[config.mk]
export PLATFORM = ihp-sg13g2
export DESIGN_NAME = next_hop_select_update_flat
export DESIGN_NICKNAME = d
export VERILOG_FILES = /design/src/rtl/next_hop_select_update_if.sv /design/src/rtl/next_hop_select_update.sv /design/src/flat_wrapper.sv
export SDC_FILE = /design/constraint.sdc
export NUM_CORES = 1
export LEC_CHECK = 0
export ABC_AREA = 1
export BUFFER_PORTS_ARGS = -buffer_cell sg13g2_buf_2
export CAP_MARGIN = 30
export CORE_ASPECT_RATIO = 1.2
export CORE_UTILIZATION = 45
export CTS_CLUSTER_DIAMETER = 30
export DETAILED_ROUTE_END_ITERATION = 10
export GPL_TIMING_DRIVEN = 1
export PLACE_DENSITY = 0.7
export SYNTH_ARGS = -nofsm -noshare
export SYNTH_HDL_FRONTEND = slang
export SYNTH_SLANG_ARGS = --single-unit
[constraint.sdc]
create_clock -name clock -period 4.2 [get_ports clock]
set_clock_uncertainty 0.05 [all_clocks]
set_input_delay 1.26 -clock clock [delete_from_list [all_inputs] [get_ports clock]]
set_output_delay 1.26 -clock clock [all_outputs]
set_load 0.05 [all_outputs]
[src/rtl/next_hop_select_update_if.sv]
// Shared node-memory bus: word address, write strobe/data, read data one cycle after address.
interface next_hop_select_update_if;
  logic [15:0] address;
  logic        wr_en;
  logic [15:0] data_out;
  logic [15:0] data_in;

  modport master (output address, output wr_en, output data_out, input data_in);
  modport slave  (input address, input wr_en, input data_out, output data_in);
endinterface

[src/rtl/next_hop_select_update.sv]
// Picks the forwarding neighbour (sink beats best-Q), updates this node's own Q value
// and writes the new Q and the chosen next-hop ID back to node memory.
module next_hop_select_update #(
  parameter logic [15:0] NO_HOP       = 16'd65,
  parameter int unsigned ALPHA_SHIFT  = 2,
  parameter logic [15:0] NBR_ID_BASE  = 16'h0048,
  parameter logic [15:0] MYQ_ADDR     = 16'h068E,
  parameter logic [15:0] NEXTHOP_ADDR = 16'h0690,
  parameter logic [15:0] QMAX         = 16'hFFFE
) (
  input  logic                               clock,
  input  logic                               rst,
  input  logic                               start,
  input  logic [15:0]                        besthop,
  input  logic [15:0]                        bestvalue,
  input  logic [15:0]                        bestneighborID,
  input  logic [15:0]                        nextsinks,
  input  logic [15:0]                        link_cost,
  next_hop_select_update_if.master           bus,
  output logic [15:0]                        next_hop_id,
  output logic                               route_valid,
  output logic                               to_sink,
  output logic [15:0]                        myq_new,
  output logic                               done
);

  localparam int unsigned DW = 16;
  localparam int unsigned TW = DW + 2;
  localparam int unsigned FW = DW + 3;

  typedef enum logic [3:0] {
    IDLE, RDQ, LATQ, RDSINK, LATSINK, CALC, WRQ, WRHOP, WREND, DONE
  } state_t;

  state_t        state;
  logic [DW-1:0] besthop_q;
  logic [DW-1:0] bestvalue_q;
  logic [DW-1:0] bestid_q;
  logic [DW-1:0] nextsinks_q;
  logic [DW-1:0] link_cost_q;
  logic [DW-1:0] old_q;

  logic [TW-1:0]        target_c;
  logic signed [FW-1:0] diff_c;
  logic signed [FW-1:0] step_c;
  logic signed [FW:0]   sum_c;
  logic [DW-1:0]        q_new_c;

  // Q update: old + (target - old) * 2^-ALPHA_SHIFT, clamped to [0, QMAX]
  always_comb begin
    target_c = TW'(link_cost_q) + (to_sink ? TW'(0) : TW'(bestvalue_q));
    diff_c   = signed'(FW'(target_c) - FW'(old_q));
    step_c   = diff_c >>> ALPHA_SHIFT;
    sum_c    = signed'({4'b0, old_q}) + signed'({step_c[FW-1], step_c});
    q_new_c  = sum_c[DW-1:0];
    if (sum_c[FW]) begin
      q_new_c = '0;
    end else if (sum_c[FW-1:0] > FW'(QMAX)) begin
      q_new_c = QMAX;
    end
  end

  always_ff @(posedge clock) begin
    if (rst) begin
      state        <= IDLE;
      bus.address  <= MYQ_ADDR;
      bus.wr_en    <= 1'b0;
      bus.data_out <= '0;
      next_hop_id  <= '0;
      route_valid  <= 1'b0;
      to_sink      <= 1'b0;
      myq_new      <= QMAX;
      done         <= 1'b0;
      besthop_q    <= NO_HOP;
      bestvalue_q  <= '0;
      bestid_q     <= '0;
      nextsinks_q  <= NO_HOP;
      link_cost_q  <= '0;
      old_q        <= '0;
    end else begin
      case (state)
        IDLE: begin
          if (start) begin
            besthop_q   <= besthop;
            bestvalue_q <= bestvalue;
            bestid_q    <= bestneighborID;
            nextsinks_q <= nextsinks;
            link_cost_q <= link_cost;
            bus.address <= MYQ_ADDR;
            done        <= 1'b0;
            route_valid <= 1'b0;
            to_sink     <= 1'b0;
            state       <= RDQ;
          end
        end
        RDQ: state <= LATQ;
        LATQ: begin
          old_q <= bus.data_in;
          // a known sink neighbour wins over the best-Q neighbour
          if (nextsinks_q != NO_HOP) begin
            bus.address <= NBR_ID_BASE + (nextsinks_q << 1);
            to_sink     <= 1'b1;
            state       <= RDSINK;
          end else if (besthop_q != NO_HOP) begin
            next_hop_id <= bestid_q;
            state       <= CALC;
          end else begin
            route_valid <= 1'b0;
            state       <= DONE;
          end
        end
        RDSINK: state <= LATSINK;
        LATSINK: begin
          next_hop_id <= bus.data_in;
          state       <= CALC;
        end
        CALC: begin
          myq_new     <= q_new_c;
          route_valid <= 1'b1;
          state       <= WRQ;
        end
        WRQ: begin
          bus.address  <= MYQ_ADDR;
          bus.data_out <= myq_new;
          bus.wr_en    <= 1'b1;
          state        <= WRHOP;
        end
        WRHOP: begin
          bus.address  <= NEXTHOP_ADDR;
          bus.data_out <= next_hop_id;
          bus.wr_en    <= 1'b1;
          state        <= WREND;
        end
        WREND: begin
          bus.wr_en <= 1'b0;
          state     <= DONE;
        end
        DONE: begin
          // done is raised on the first DONE cycle, then held until start drops
          if (done && !start) begin
            done  <= 1'b0;
            state <= IDLE;
          end else begin
            done <= 1'b1;
          end
        end
        default: state <= IDLE;
      endcase
    end
  end

endmodule
[src/flat_wrapper.sv]
// flat-port wrapper written by rule: the top's interface ports become plain ports
module next_hop_select_update_flat 
#(
  parameter logic [15:0] NO_HOP       = 16'd65,
  parameter int unsigned ALPHA_SHIFT  = 2,
  parameter logic [15:0] NBR_ID_BASE  = 16'h0048,
  parameter logic [15:0] MYQ_ADDR     = 16'h068E,
  parameter logic [15:0] NEXTHOP_ADDR = 16'h0690,
  parameter logic [15:0] QMAX         = 16'hFFFE
)
  (clock, rst, start, besthop, bestvalue, bestneighborID, nextsinks, link_cost, next_hop_id, route_valid, to_sink, myq_new, done, bus_address, bus_wr_en, bus_data_out, bus_data_in);
  next_hop_select_update_if bus_i ();
  input  logic clock;
  input  logic rst;
  input  logic start;
  input  logic [15:0] besthop;
  input  logic [15:0] bestvalue;
  input  logic [15:0] bestneighborID;
  input  logic [15:0] nextsinks;
  input  logic [15:0] link_cost;
  output logic [15:0] next_hop_id;
  output logic route_valid;
  output logic to_sink;
  output logic [15:0] myq_new;
  output logic done;
  output wire logic [$bits(bus_i.address)-1:0] bus_address;
  output wire logic [$bits(bus_i.wr_en)-1:0] bus_wr_en;
  output wire logic [$bits(bus_i.data_out)-1:0] bus_data_out;
  input wire logic [$bits(bus_i.data_in)-1:0] bus_data_in;
  assign bus_address = bus_i.address;
  assign bus_wr_en = bus_i.wr_en;
  assign bus_data_out = bus_i.data_out;
  assign bus_i.data_in = bus_data_in;
  next_hop_select_update #(.NO_HOP(NO_HOP), .ALPHA_SHIFT(ALPHA_SHIFT), .NBR_ID_BASE(NBR_ID_BASE), .MYQ_ADDR(MYQ_ADDR), .NEXTHOP_ADDR(NEXTHOP_ADDR), .QMAX(QMAX)) u_core (.clock(clock), .rst(rst), .start(start), .besthop(besthop), .bestvalue(bestvalue), .bestneighborID(bestneighborID), .nextsinks(nextsinks), .link_cost(link_cost), .bus(bus_i), .next_hop_id(next_hop_id), .route_valid(route_valid), .to_sink(to_sink), .myq_new(myq_new), .done(done));
endmodule
# Word level (Yosys, flattened, before mapping)
# Cells that the tools add are included.
# classes
reduce_logical	18
addsub	4
mul	0
bitwise	0
n_lt_le_gt_ge	1
n_mux	24
n_div	0
n_shift	0
eq_ne	17
# ops
cell	count
$mux 16	7
$pmux 16 s2	2
$pmux 16 s4	1
$pmux 4 s10	1
$ne 16x7->1 const B	2
$gt 19x16->1 const B	1
$sub 18x16->19	1
$add 16x18->18	1
$add 17x17->18	1
$add 7x16->16 const A	1
$eq 4x3->1 const B	4
$mux 4	4
$reduce_bool 2->1	5
$reduce_and 3->1	3
$eq 4x2->1 const B	2
$eq 4x4->1 const B	2
$ne 2x1->1 const B	3
$ne 2x2->1 const B	3
$pmux 1 s2	3
$reduce_and 2->1	3
$mux 1	5
$eq 4x1->1 const B	1
$logic_not 4->1	1
$reduce_and 4->1	1
other kinds (6)	6
# word_totals
ram_bits	0
output_inout_bits	68
wordCells	79
latch_bits	0
rom_bits	0
regBits	168
memories	0

# Depth between registers and ports, before layout
# Gate-level depths: netlist (run 1).
# depth
depth_word	7
ltp_mapped	48
ltp_nobuf	45

# Least setup slack after synthesis (run 1)
# No wires, ideal clock.
# synth_path
kind	register to register
start	register u_core.to_sink
end	register u_core.myq_new[14]
path_stages_with_launch	40
period_less_slack_ns	3.293
setup_slack_ns	0.907
n_path_buf	3
t_arrival_ns	3.125
path_cell_list	dfrbpq_1 -> buf_8 -> inv_8 -> buf_16 -> nand3_1 -> o21ai_1 -> nand2_2 -> nand2_2 -> nand2_2 -> nand2_2 -> nand2_2 -> nand2_2 -> xor2_1 -> nand2_2 -> nand2_1 -> nand2_1 -> o21ai_1 -> nand2_2 -> [... 4 more ...] -> nand2_2 -> nand2_2 -> nand2_2 -> xnor2_1 -> nand3_1 -> nand2_2 -> nand2_1 -> xor2_1 -> nor3_1 -> nand2_1 -> nor2_2 -> nand2_2 -> nand2_2 -> nand2_2 -> buf_8 -> nand2_1 -> nand2_1 -> nand2_1
# synth_between
elab_chain_len	7
# synth_rtl
element	line	source
start, declared	next_hop_select_update.sv:22	output logic to_sink,
start signal, assigned	next_hop_select_update.sv:71	to_sink <= 1'b0;
start signal, assigned	next_hop_select_update.sv:92	to_sink <= 1'b0;
start signal, assigned	next_hop_select_update.sv:102	to_sink <= 1'b1;
$mux 16 *	next_hop_select_update.sv:51	target_c = TW'(link_cost_q) + (to_sink ? TW'(0) : TW'(bestvalue_q));
$add 16x18->18 *	next_hop_select_update.sv:51	
$sub 18x16->19 *	next_hop_select_update.sv:52	diff_c = signed'(FW'(target_c) - FW'(old_q));
$add 17x17->18 *	next_hop_select_update.sv:54	sum_c = signed'({4'b0, old_q}) + signed'({step_c[FW-1], step_c});
$gt 19x16->1	next_hop_select_update.sv:58	end else if (sum_c[FW-1:0] > FW'(QMAX)) begin
$mux 16	next_hop_select_update.sv:58	
$mux 16 *	next_hop_select_update.sv:56	if (sum_c[FW]) begin
end signal, assigned	next_hop_select_update.sv:118	myq_new <= q_new_c;
end, declared	next_hop_select_update.sv:23	output logic [15:0] myq_new,
# Every way passes the cells marked *; elsewhere a longest branch is shown, timed or not.
# A chain may end at the register's enable or synchronous reset.

# Final worst setup path (run 1)
# layout_path
start	register u_core.to_sink
end	register u_core.myq_new[5]
# Same word-level chain as after synthesis.

==> results.sh, run 1 <==
export IMPL_status="complete, but fails checks"
export IMPL_violations="fanout limit"
export IMPL_post_route_period_util_pct=88.6
export IMPL_start_kind="flop"
export IMPL_ys_top_cells_by_count="223 x a21oi_1, 185 x nand2_1, 167 x dfrbpq_1, 153 x inv_1, 151 x o21ai_1"
export IMPL_drt_wirelength_per_cell_um=22.4
export IMPL_drtPass1Iterations=4
export IMPL_rsz0062_at_grt="false"
export IMPL_yosys_area_top_type="dfrbpq_1"
export IMPL_multiInputGateArea_um2=7590
export IMPL_cpMostUsedCell="nand2_2"
export IMPL_yosys_most_used_dff="dfrbpq_1"
export IMPL_clockBufferDepth=3
export IMPL_synth_avg_cell_area_um2=13.9
export IMPL_tightest_slew_ps=513
export IMPL_crit_path_end_kind="flop"
export IMPL_via_count=8859
export IMPL_drive_above_1_share_pct=15.6
export IMPL_grt_pass1_wl_um=57500
export IMPL_clkLatencyLatePin_ps=380
export IMPL_io_buffers=165
export IMPL_start_util_pct=45.6
export IMPL_antenna_found_initial=0
export IMPL_fp_row_count=56
export IMPL_period_needed_ps=3720
export IMPL_ios=167
export IMPL_dp_hpwl_um=29600
export IMPL_ys_types=31
export IMPL_grt_max_degree=17
export IMPL_grtUsagemetal3_pct=13.9
export IMPL_yosysMostFrequentCell="a21oi_1"
export IMPL_clkTransAtPathRegs_ps=30
export IMPL_wl_metal4_um=927
export IMPL_grt_total_usage_pct=9.24
export IMPL_grt_pass1_vias=9016
export IMPL_drv_cap=0
export IMPL_worst_r2r_cell_count=37
export IMPL_holdWs_ps=250
export IMPL_antenna_cells=0
export IMPL_critPathSlowestCell="dfrbpq_1"
export IMPL_leakage_nw=1110
export IMPL_cts_sinks=167
export IMPL_cp_required_ps=4410
export IMPL_yosysWarnings=1
export IMPL_finalHoldViolCount=0
export IMPL_metal2_usage_pct=23.9
export IMPL_slowest_delay_ps=280
export IMPL_syn_to_final_growth_pct=25.1
export IMPL_htreeDepth=5
export IMPL_min_path_type="flop to flop"
export IMPL_die_h_um=249
export IMPL_reg2reg_slack_ps=480
export IMPL_worstReg2RegEnd="u_core.myq_new[5]$_SDFFE_PP1P_"
export IMPL_worst_setup_path_type="flop to flop"
export IMPL_min_to="u_core.besthop_q[0]$_SDFFE_PP1P_"
export IMPL_seq_area_frac_synth_pct=47.6
export IMPL_busiest_layer="Metal2"
export IMPL_ys_ff_latch=167
export IMPL_fmax_mhz=269
export IMPL_grt_overflow=0
export IMPL_final_setup_viol_count=0
export IMPL_coreArea_um2=37700
export IMPL_cts_root_buf="buf_8"
export IMPL_use_metal4_pct=0.124
export IMPL_wirelength_um=36900
export IMPL_synthTopCellsByArea="dfrbpq_1 48%, a21oi_1 12%, o21ai_1 8.0%, nand2_1 7.8%, inv_1 4.8%"
export IMPL_fillers=2184
export IMPL_seqCellArea_um2=8180
export IMPL_chipWidth_um=213
export IMPL_drt_antenna_violating_nets=0
export IMPL_routabilityCongestion=0.538
export IMPL_tritoncts="built"
export IMPL_worstPathMaxFanout=8
export IMPL_post_cts_setup_buffers=0
export IMPL_nets=1739
export IMPL_nWellTaps=0
export IMPL_synth_top_area_share_pct=47.6
export IMPL_drv_fanout=1
export IMPL_vias_per_cell=5.39
export IMPL_routed_wl_metal3_um=15700
export IMPL_synthCells=1238
export IMPL_drv_slew=0
export IMPL_p_per_area_nw_per_um2=362
export IMPL_tns_ps=0
export IMPL_worstHoldPathCells=2
export IMPL_r2r_start="u_core.to_sink$_SDFFE_PP0P_"
export IMPL_cts_buffers=49
export IMPL_syn_area_um2=17200
export IMPL_drt_iter0_drc=477
export IMPL_worstHoldStart="u_core.besthop_q[0]$_SDFFE_PP1P_"
export IMPL_route_detailed_drc=0
export IMPL_slew_limit_headroom_pct=79.5
export IMPL_wl_metal2_um=20300
export IMPL_irDropWorstVdd_uv=12900
export IMPL_cts_hold_buf=0
export IMPL_arrival_ps=3930
export IMPL_die_area_um2=53200
[worst max-delay path, delay by kind of cell (launching register included)]
family	cells	cell delay (ps)
flip-flops	1	280
XOR/XNOR	3	360
AO/OA/AOI/OAI	2	330
buffers and inverters	3	340
AND/OR/NAND/NOR	29	2270
[registers in the layout, indices dropped and copies added (netlist names)]
register / flops
u_core.myq_new: 16
u_core.bestvalue_q: 16
u_core.next_hop_id: 16
u_core.done: 1
u_core.nextsinks_q: 16
u_core.bestid_q: 16
u_core.old_q: 16
u_core.link_cost_q: 16
u_core.bus.data_out: 16
u_core.bus.wr_en: 1
u_core.bus.address: 15
u_core.to_sink: 1
u_core.besthop_q: 16
u_core.state: 4
u_core.route_valid: 1
[what timing repair did]
item / in CTS / in global routing
endpoints found under the setup margin: 0 / 2
hold endpoints to repair: 0 / 0
gates resized for setup: 0 / 1
[area by class of cell]
| class | count | share of cell area (%) |
|---|---|---|
| sequential | 167 | 38.0 |
| multi-input combinational | 848 | 35.3 |
| timing repair buffer | 252 | 9.91 |
| clock buffer | 49 | 6.99 |
| tie | 168 | 5.67 |
| inverter | 154 | 3.96 |
| clock inverter | 7 | 0.177 |
[report_power, final]
part | switching (mW) | internal (mW)
clock | 0.541 | 1.13
combinational | 1.97 | 1.14
sequential | 0.217 | 2.80
total | 2.73 | 5.07
[metrics by stage]
| stage | setup WS [ps] | cells | util [%] | area, um2 | power [mW] |
|---|---|---|---|---|---|
| CTS | 435 | 1645 | 57.1 | 21500 | 7.81 |
| global placement | 563 | 1589 | 53.0 | 20000 | 6.05 |
| detailed placement | 427 | 1589 | 53.0 | 20000 | 6.11 |
| finish | 478 | 1645 | 57.1 | 21500 | 7.79 |
| global route | 53.4 | 1645 | 57.1 | 21500 | 8.30 |
| floorplan | 907 | 1404 | - | 18400 | 5.39 |
[metal layers]
layer   vias up  part of all wire [%]
Metal1     4809                     -
Metal2     3925                    55
Metal4        0                   2.5
Metal5        -                     0
Metal3      125                    43
[cell families (layout without fill, tap and decap cells)]
group                  Yosys count  after routing  synth area share (%)
AO/OA/AOI/OAI                  379            379                  20.1
XOR/XNOR                        42             42                  3.54
buffers and inverters          221            462                  8.25
flip-flops                     167            167                  47.6
other                            2            168                0.0844
AND/OR/NAND/NOR                427            427                  20.5
[how the worst max path moves through the flow]
stage / end / slack [ps] / from
final: u_core.myq_new[5]$_SDFFE_PP1P_ / 480 / u_core.to_sink$_SDFFE_PP0P_
after global routing: u_core.myq_new[4]$_SDFFE_PP1P_ / 50 / u_core.to_sink$_SDFFE_PP0P_
after CTS: u_core.myq_new[3]$_SDFFE_PP1P_ / 430 / u_core.to_sink$_SDFFE_PP0P_
after detailed placement: u_core.myq_new[3]$_SDFFE_PP1P_ / 430 / u_core.to_sink$_SDFFE_PP0P_
after global placement: u_core.myq_new[3]$_SDFFE_PP1P_ / 560 / u_core.to_sink$_SDFFE_PP0P_
after floorplan: u_core.myq_new[14]$_SDFFE_PP1P_ / 910 / u_core.to_sink$_SDFFE_PP0P_
[layout by cell type (no fill, tap or decap), drive strengths merged, types with 4 or more instances in the layout]
cell type,n
nor2,66
a21o,4
buf,301
and2,4
tiehi,167
nor4,6
nor2b,37
o21ai,151
nor3,14
inv,161
nand3,57
nand2b,17
dfrbpq,167
xnor2,33
nand2,220
xor2,9
a21oi,224
No activity file was read; power rests on OpenSTA's default activity.
==> run 2: changes to the inputs <==
==> constraint.sdc (replaced) <==
create_clock -name clock -period 4.6 [get_ports clock]
set_clock_uncertainty 0.05 [all_clocks]
set_input_delay 1.38 -clock clock [delete_from_list [all_inputs] [get_ports clock]]
set_output_delay 1.38 -clock clock [all_outputs]
set_load 0.05 [all_outputs]
==> results.sh, run 2 (synthesis gave the netlist of run 1 again) <==
export IMPL_crit_buf_inv=4
export IMPL_vias_per_cell=5.43
export IMPL_dp_hpwl_um=29700
export IMPL_p_seq_share_pct=38.8
export IMPL_cts_root_buf="buf_8"
export IMPL_htreeDepth=5
export IMPL_io_buffers=165
export IMPL_worst_r2r_cell_count=36
export IMPL_ios=167
export IMPL_die_h_um=249
export IMPL_tritoncts="built"
export IMPL_p_sw_mw=2.48
export IMPL_worstPathMaxFanout=8
export IMPL_min_to="u_core.bus.address[15]$_SDFFE_PP0P_"
export IMPL_tightest_slew_ps=490
export IMPL_drv_slew=0
export IMPL_status="complete, but fails checks"
export IMPL_fillers=2179
export IMPL_antenna_found_initial=0
export IMPL_routed_wl_metal3_um=15900
export IMPL_fmax_mhz=273
export IMPL_critPathTopFamily="simple AND/OR/NAND/NOR gates"
export IMPL_wl_metal2_um=19800
export IMPL_worstReg2RegEnd="u_core.myq_new[5]$_SDFFE_PP1P_"
export IMPL_drt_antenna_violating_nets=0
export IMPL_min_path_type="flop to flop"
export IMPL_post_route_period_util_pct=79.8
export IMPL_violations="fanout limit"
export IMPL_crit_path_end_kind="flop"
export IMPL_via_count=8926
export IMPL_fp_row_count=56
export IMPL_drv_cap=0
export IMPL_place_worst_setup_slack_ps=969
export IMPL_final_cell_mix="223 x a21oi_1, 185 x nand2_1, 167 x dfrbpq_1, 167 x tiehi, 165 x buf_2"
export IMPL_grt_overflow=0
export IMPL_clkLatencyLatePin_ps=380
export IMPL_routabilityCongestion=0.539
export IMPL_nWellTaps=0
export IMPL_final_setup_viol_count=0
export IMPL_netSwitchingFraction_pct=34.9
export IMPL_worstHoldPathCells=2
export IMPL_slowest_delay_ps=290
export IMPL_rsz0062_at_grt="false"
export IMPL_grt_pass1_vias=9072
export IMPL_critPathSlowestCell="dfrbpq_1"
export IMPL_cpMostUsedCell="nand2_2"
export IMPL_cts_buffers=49
export IMPL_wl_metal4_um=1000
export IMPL_grt_total_usage_pct=9.25
export IMPL_drtPass1Iterations=5
export IMPL_drt_wirelength_per_cell_um=22.3
export IMPL_wirelength_um=36700
export IMPL_cts_sinks=167
export IMPL_drive_above_1_share_pct=15.5
export IMPL_irDropWorstVdd_uv=5550
export IMPL_coreArea_um2=37700
export IMPL_power_mw=7.11
export IMPL_drt_iter0_drc=428
export IMPL_clkTransAtPathRegs_ps=30
export IMPL_grt_max_degree=17
export IMPL_arrival_ps=3870
export IMPL_p_per_area_nw_per_um2=331
export IMPL_cp_required_ps=4800
export IMPL_start_kind="flop"
export IMPL_clockPowerShare_pct=21.6
export IMPL_clockBufferDepth=3
export IMPL_cts_hold_buf=0
export IMPL_slew_limit_headroom_pct=80.5
export IMPL_leakage_nw=1120
export IMPL_syn_to_final_growth_pct=25.0
export IMPL_p_comb_share_pct=39.7
export IMPL_setup_ws_ps=931
export IMPL_reg2reg_slack_ps=930
export IMPL_drv_fanout=1
export IMPL_nets=1738
export IMPL_period_needed_ps=3670
export IMPL_r2r_start="u_core.to_sink$_SDFFE_PP0P_"
export IMPL_worstHoldStart="u_core.bus.address[15]$_SDFFE_PP0P_"
export IMPL_post_cts_setup_buffers=0
export IMPL_grt_pass1_wl_um=57700
export IMPL_start_util_pct=45.6
export IMPL_p_int_mw=4.62
export IMPL_chipWidth_um=213
export IMPL_route_detailed_drc=0
export IMPL_worst_setup_path_type="flop to flop"
export IMPL_finalHoldViolCount=0
export IMPL_routed_top_layer="Metal5"
export IMPL_cts_resized=0
export IMPL_mostFrequentLayoutCell="a21oi_1"
export IMPL_die_area_um2=53200
export IMPL_tns_ps=0
export IMPL_antenna_cells=0
-- run 2: cell types whose count changed in the layout (fill, tap and decap cells not counted) --
cell | previous run | this run
buf_2 | 167 | 165
buf_1 | 85 | 86
-- run 2: area by class of cell --
class                           instances  area [um2]  area share [%]
Sequential cell                       167        8180            38.0
Timing Repair Buffer                  251        2120            9.86
Multi-Input combinational cell        848        7590            35.3
Clock inverter                          7        38.1           0.177
Inverter                              154         851            3.96
Tie cell                              168        1220            5.67
Clock buffer                           49        1500            6.99
-- run 2: worst max path at each step --
stage                                 from                              end  cells after the start
3_3_place_gp   u_core.to_sink$_SDFFE_PP0P_   u_core.myq_new[3]$_SDFFE_PP1P_                     36
5_1_grt        u_core.to_sink$_SDFFE_PP0P_   u_core.myq_new[5]$_SDFFE_PP1P_                     39
4_1_cts        u_core.to_sink$_SDFFE_PP0P_   u_core.myq_new[5]$_SDFFE_PP1P_                     36
6_report       u_core.to_sink$_SDFFE_PP0P_   u_core.myq_new[5]$_SDFFE_PP1P_                     36
3_5_place_dp   u_core.to_sink$_SDFFE_PP0P_   u_core.myq_new[3]$_SDFFE_PP1P_                     36
2_1_floorplan  u_core.to_sink$_SDFFE_PP0P_  u_core.myq_new[14]$_SDFFE_PP1P_                     39
-- run 2: layer usage --
| layer | global-route usage, % | vias to the layer above |
|---|---|---|
| Metal4 | 0.124 | 2 |
| Metal2 | 23.5 | 3944 |
| Metal5 | 0 | - |
| Metal1 | - | 4816 |
| Metal3 | 14.3 | 164 |
-- run 2: power by group through the flow --
stage / Combinational [mW] / Sequential, mW / Clock [mW]
CTS: 2.81 / 2.76 / 1.55
detailed placement: 2.80 / 2.77 / 0
finish: 2.82 / 2.75 / 1.53
floorplan: 2.05 / 2.87 / 0
global placement: 2.75 / 2.77 / 0
global route: 3.15 / 2.79 / 1.62
-- run 2: through the flow --
stage	hold slack (ps)	std cells	cell area, um2	utilization, %
global placement	235	1588	20000	53.0
finish	251	1644	21500	57.0
global route	266	1644	21500	57.0
floorplan	220	1404	18400	-
CTS	252	1644	21500	57.0
detailed placement	244	1588	20000	53.0
-- run 2: worst register-to-register path: cells and delay by family, from the launching register on --
kind / cells / stage delay, ps
AO/OA/AOI/OAI: 1 / 160
XOR/XNOR: 3 / 380
flip-flops: 1 / 290
AND/OR/NAND/NOR: 28 / 2240
buffers and inverters: 4 / 450
==> run 3: changes to the inputs <==
==> constraint.sdc (replaced) <==
create_clock -name clock -period 3.4 [get_ports clock]
set_clock_uncertainty 0.05 [all_clocks]
set_input_delay 1.02 -clock clock [delete_from_list [all_inputs] [get_ports clock]]
set_output_delay 1.02 -clock clock [all_outputs]
set_load 0.05 [all_outputs]
==> results.sh, run 3 (synthesis gave the netlist of run 1 again) <==
export IMPL_status="complete, but fails checks"
export IMPL_violations="fanout limit"
export IMPL_syn_to_final_growth_pct=27.3
export IMPL_cts_hold_buf=0
export IMPL_start_kind="flop"
export IMPL_clkTransAtPathRegs_ps=30
export IMPL_min_path_type="flop to flop"
export IMPL_rsz0062_at_grt="true"
export IMPL_routabilityCongestion=0.544
export IMPL_drtPass1Iterations=7
export IMPL_drv_fanout=1
export IMPL_die_area_um2=53200
export IMPL_drt_wirelength_per_cell_um=22.3
export IMPL_start_util_pct=45.6
export IMPL_grt_pass1_wl_um=56800
export IMPL_worstHoldStart="u_core.besthop_q[6]$_SDFFE_PP1P_"
export IMPL_coreArea_um2=37700
export IMPL_routed_wl_metal3_um=16000
export IMPL_r2r_start="u_core.to_sink$_SDFFE_PP0P_"
export IMPL_cts_root_buf="buf_8"
export IMPL_place_worst_setup_slack_ps=19.7
export IMPL_setup_ws_ps=66.8
export IMPL_die_h_um=249
export IMPL_fmax_mhz=300
export IMPL_finalHoldViolCount=0
export IMPL_clockBufferDepth=3
export IMPL_vias_per_cell=5.38
export IMPL_placed_cell_area_um2=20000
export IMPL_worstHoldPathCells=2
export IMPL_htreeDepth=5
export IMPL_irDropWorstVdd_uv=20600
export IMPL_post_route_period_util_pct=98.0
export IMPL_wl_metal2_um=20100
export IMPL_cpMostUsedCell="nand2_1"
export IMPL_ios=167
export IMPL_worstPathMaxFanout=8
export IMPL_tightest_slew_ps=484
export IMPL_grt_overflow=0
export IMPL_p_per_area_nw_per_um2=452
export IMPL_route_detailed_drc=0
export IMPL_drt_iter0_drc=462
export IMPL_wirelength_um=37300
export IMPL_worstReg2RegEnd="u_core.myq_new[10]$_SDFFE_PP1P_"
export IMPL_worst_setup_path_type="flop to flop"
export IMPL_crit_path_end_kind="flop"
export IMPL_grt_max_degree=17
export IMPL_antenna_cells=0
export IMPL_worst_r2r_cell_count=36
export IMPL_wl_metal4_um=1300
export IMPL_fp_row_count=56
export IMPL_drt_antenna_violating_nets=0
export IMPL_cp_required_ps=3600
export IMPL_cts_buffers=49
export IMPL_critPathSlowestCell="dfrbpq_2"
export IMPL_power_mw=9.89
export IMPL_chipWidth_um=213
export IMPL_tritoncts="built"
export IMPL_slowest_delay_ps=200
export IMPL_nets=1767
export IMPL_fillers=2158
export IMPL_via_count=9002
export IMPL_clkLatencyLatePin_ps=380
export IMPL_reg2reg_slack_ps=70
export IMPL_slew_limit_headroom_pct=80.7
export IMPL_cts_sinks=167
export IMPL_grt_pass1_vias=8835
export IMPL_final_area_um2=21900
export IMPL_arrival_ps=3540
export IMPL_period_needed_ps=3330
export IMPL_leakage_nw=1100
export IMPL_grt_total_usage_pct=9.19
export IMPL_antenna_found_initial=0
export IMPL_mostFrequentLayoutCell="a21oi_1"
export IMPL_drv_cap=0
export IMPL_min_to="u_core.besthop_q[6]$_SDFFE_PP1P_"
export IMPL_nWellTaps=0
export IMPL_final_cell_mix="219 x a21oi_1, 167 x buf_2, 167 x tiehi"
export IMPL_drive_above_1_share_pct=17.6
export IMPL_drv_slew=0
export IMPL_final_setup_viol_count=0
export IMPL_io_buffers=165
export IMPL_dp_hpwl_um=29600
## run 3: routing by layer
metal,vias up,part of all wire [%],GRT usage (%)
Metal1,4869,-,-
Metal2,3934,54,23.2
Metal3,199,43,14.4
Metal4,0,3.5,0.0908
Metal5,-,0,0
## run 3: timing repair
item                       in CTS  in global routing
setup buffers                   0                 21
setup endpoints to repair       0                 16
hold endpoints to repair        0                  0
resized for setup               0                 44
## run 3: worst max path at each step
stage / from / end / slack [ps]
final: u_core.to_sink$_SDFFE_PP0P_ / u_core.myq_new[10]$_SDFFE_PP1P_ / 70
after CTS: u_core.to_sink$_SDFFE_PP0P_ / u_core.myq_new[10]$_SDFFE_PP1P_ / 3
after global routing: u_core.bestvalue_q[1]$_SDFFE_PP0P_ / u_core.myq_new[14]$_SDFFE_PP1P_ / -270
after global placement: u_core.to_sink$_SDFFE_PP0P_ / u_core.myq_new[14]$_SDFFE_PP1P_ / 70
after floorplan: u_core.to_sink$_SDFFE_PP0P_ / u_core.myq_new[14]$_SDFFE_PP1P_ / 110
after detailed placement: u_core.to_sink$_SDFFE_PP0P_ / u_core.myq_new[10]$_SDFFE_PP1P_ / 20
## run 3: final cells by class
cell class	count	area [um2]	share of cell area, %
clock buffers	49	1500	6.87
clock inverters	7	38.1	0.174
inverters	154	853	3.90
multi-input cells	848	7730	35.3
flip-flops and latches	167	8180	37.4
tie cells	168	1220	5.57
repair buffers	280	2370	10.8
## run 3: report_power, final
part | internal, mW | switching [mW]
sequential | 3.45 | 0.273
combinational | 1.52 | 2.56
clock | 1.40 | 0.683
total | 6.38 | 3.51
## run 3: through the flow
step	hold slack [ps]	TNS, ps	instances	utilization (%)
final	248	0	1673	58.1
after global routing	267	-3850	1673	58.1
after CTS	254	0	1652	57.2
after detailed placement	246	0	1596	53.1
after global placement	236	0	1596	53.1
after floorplan	220	0	1404	-
## run 3: worst max-delay path, delay by kind of cell, from the launching register on
| kind | cells | cell delay, ps |
|---|---|---|
| buffers and inverters | 5 | 370 |
| xor gates and xnor gates | 2 | 250 |
| and+or+nand+nor | 24 | 1700 |
| DFF | 1 | 200 |
| AOI/OAI and AO/OA | 5 | 670 |
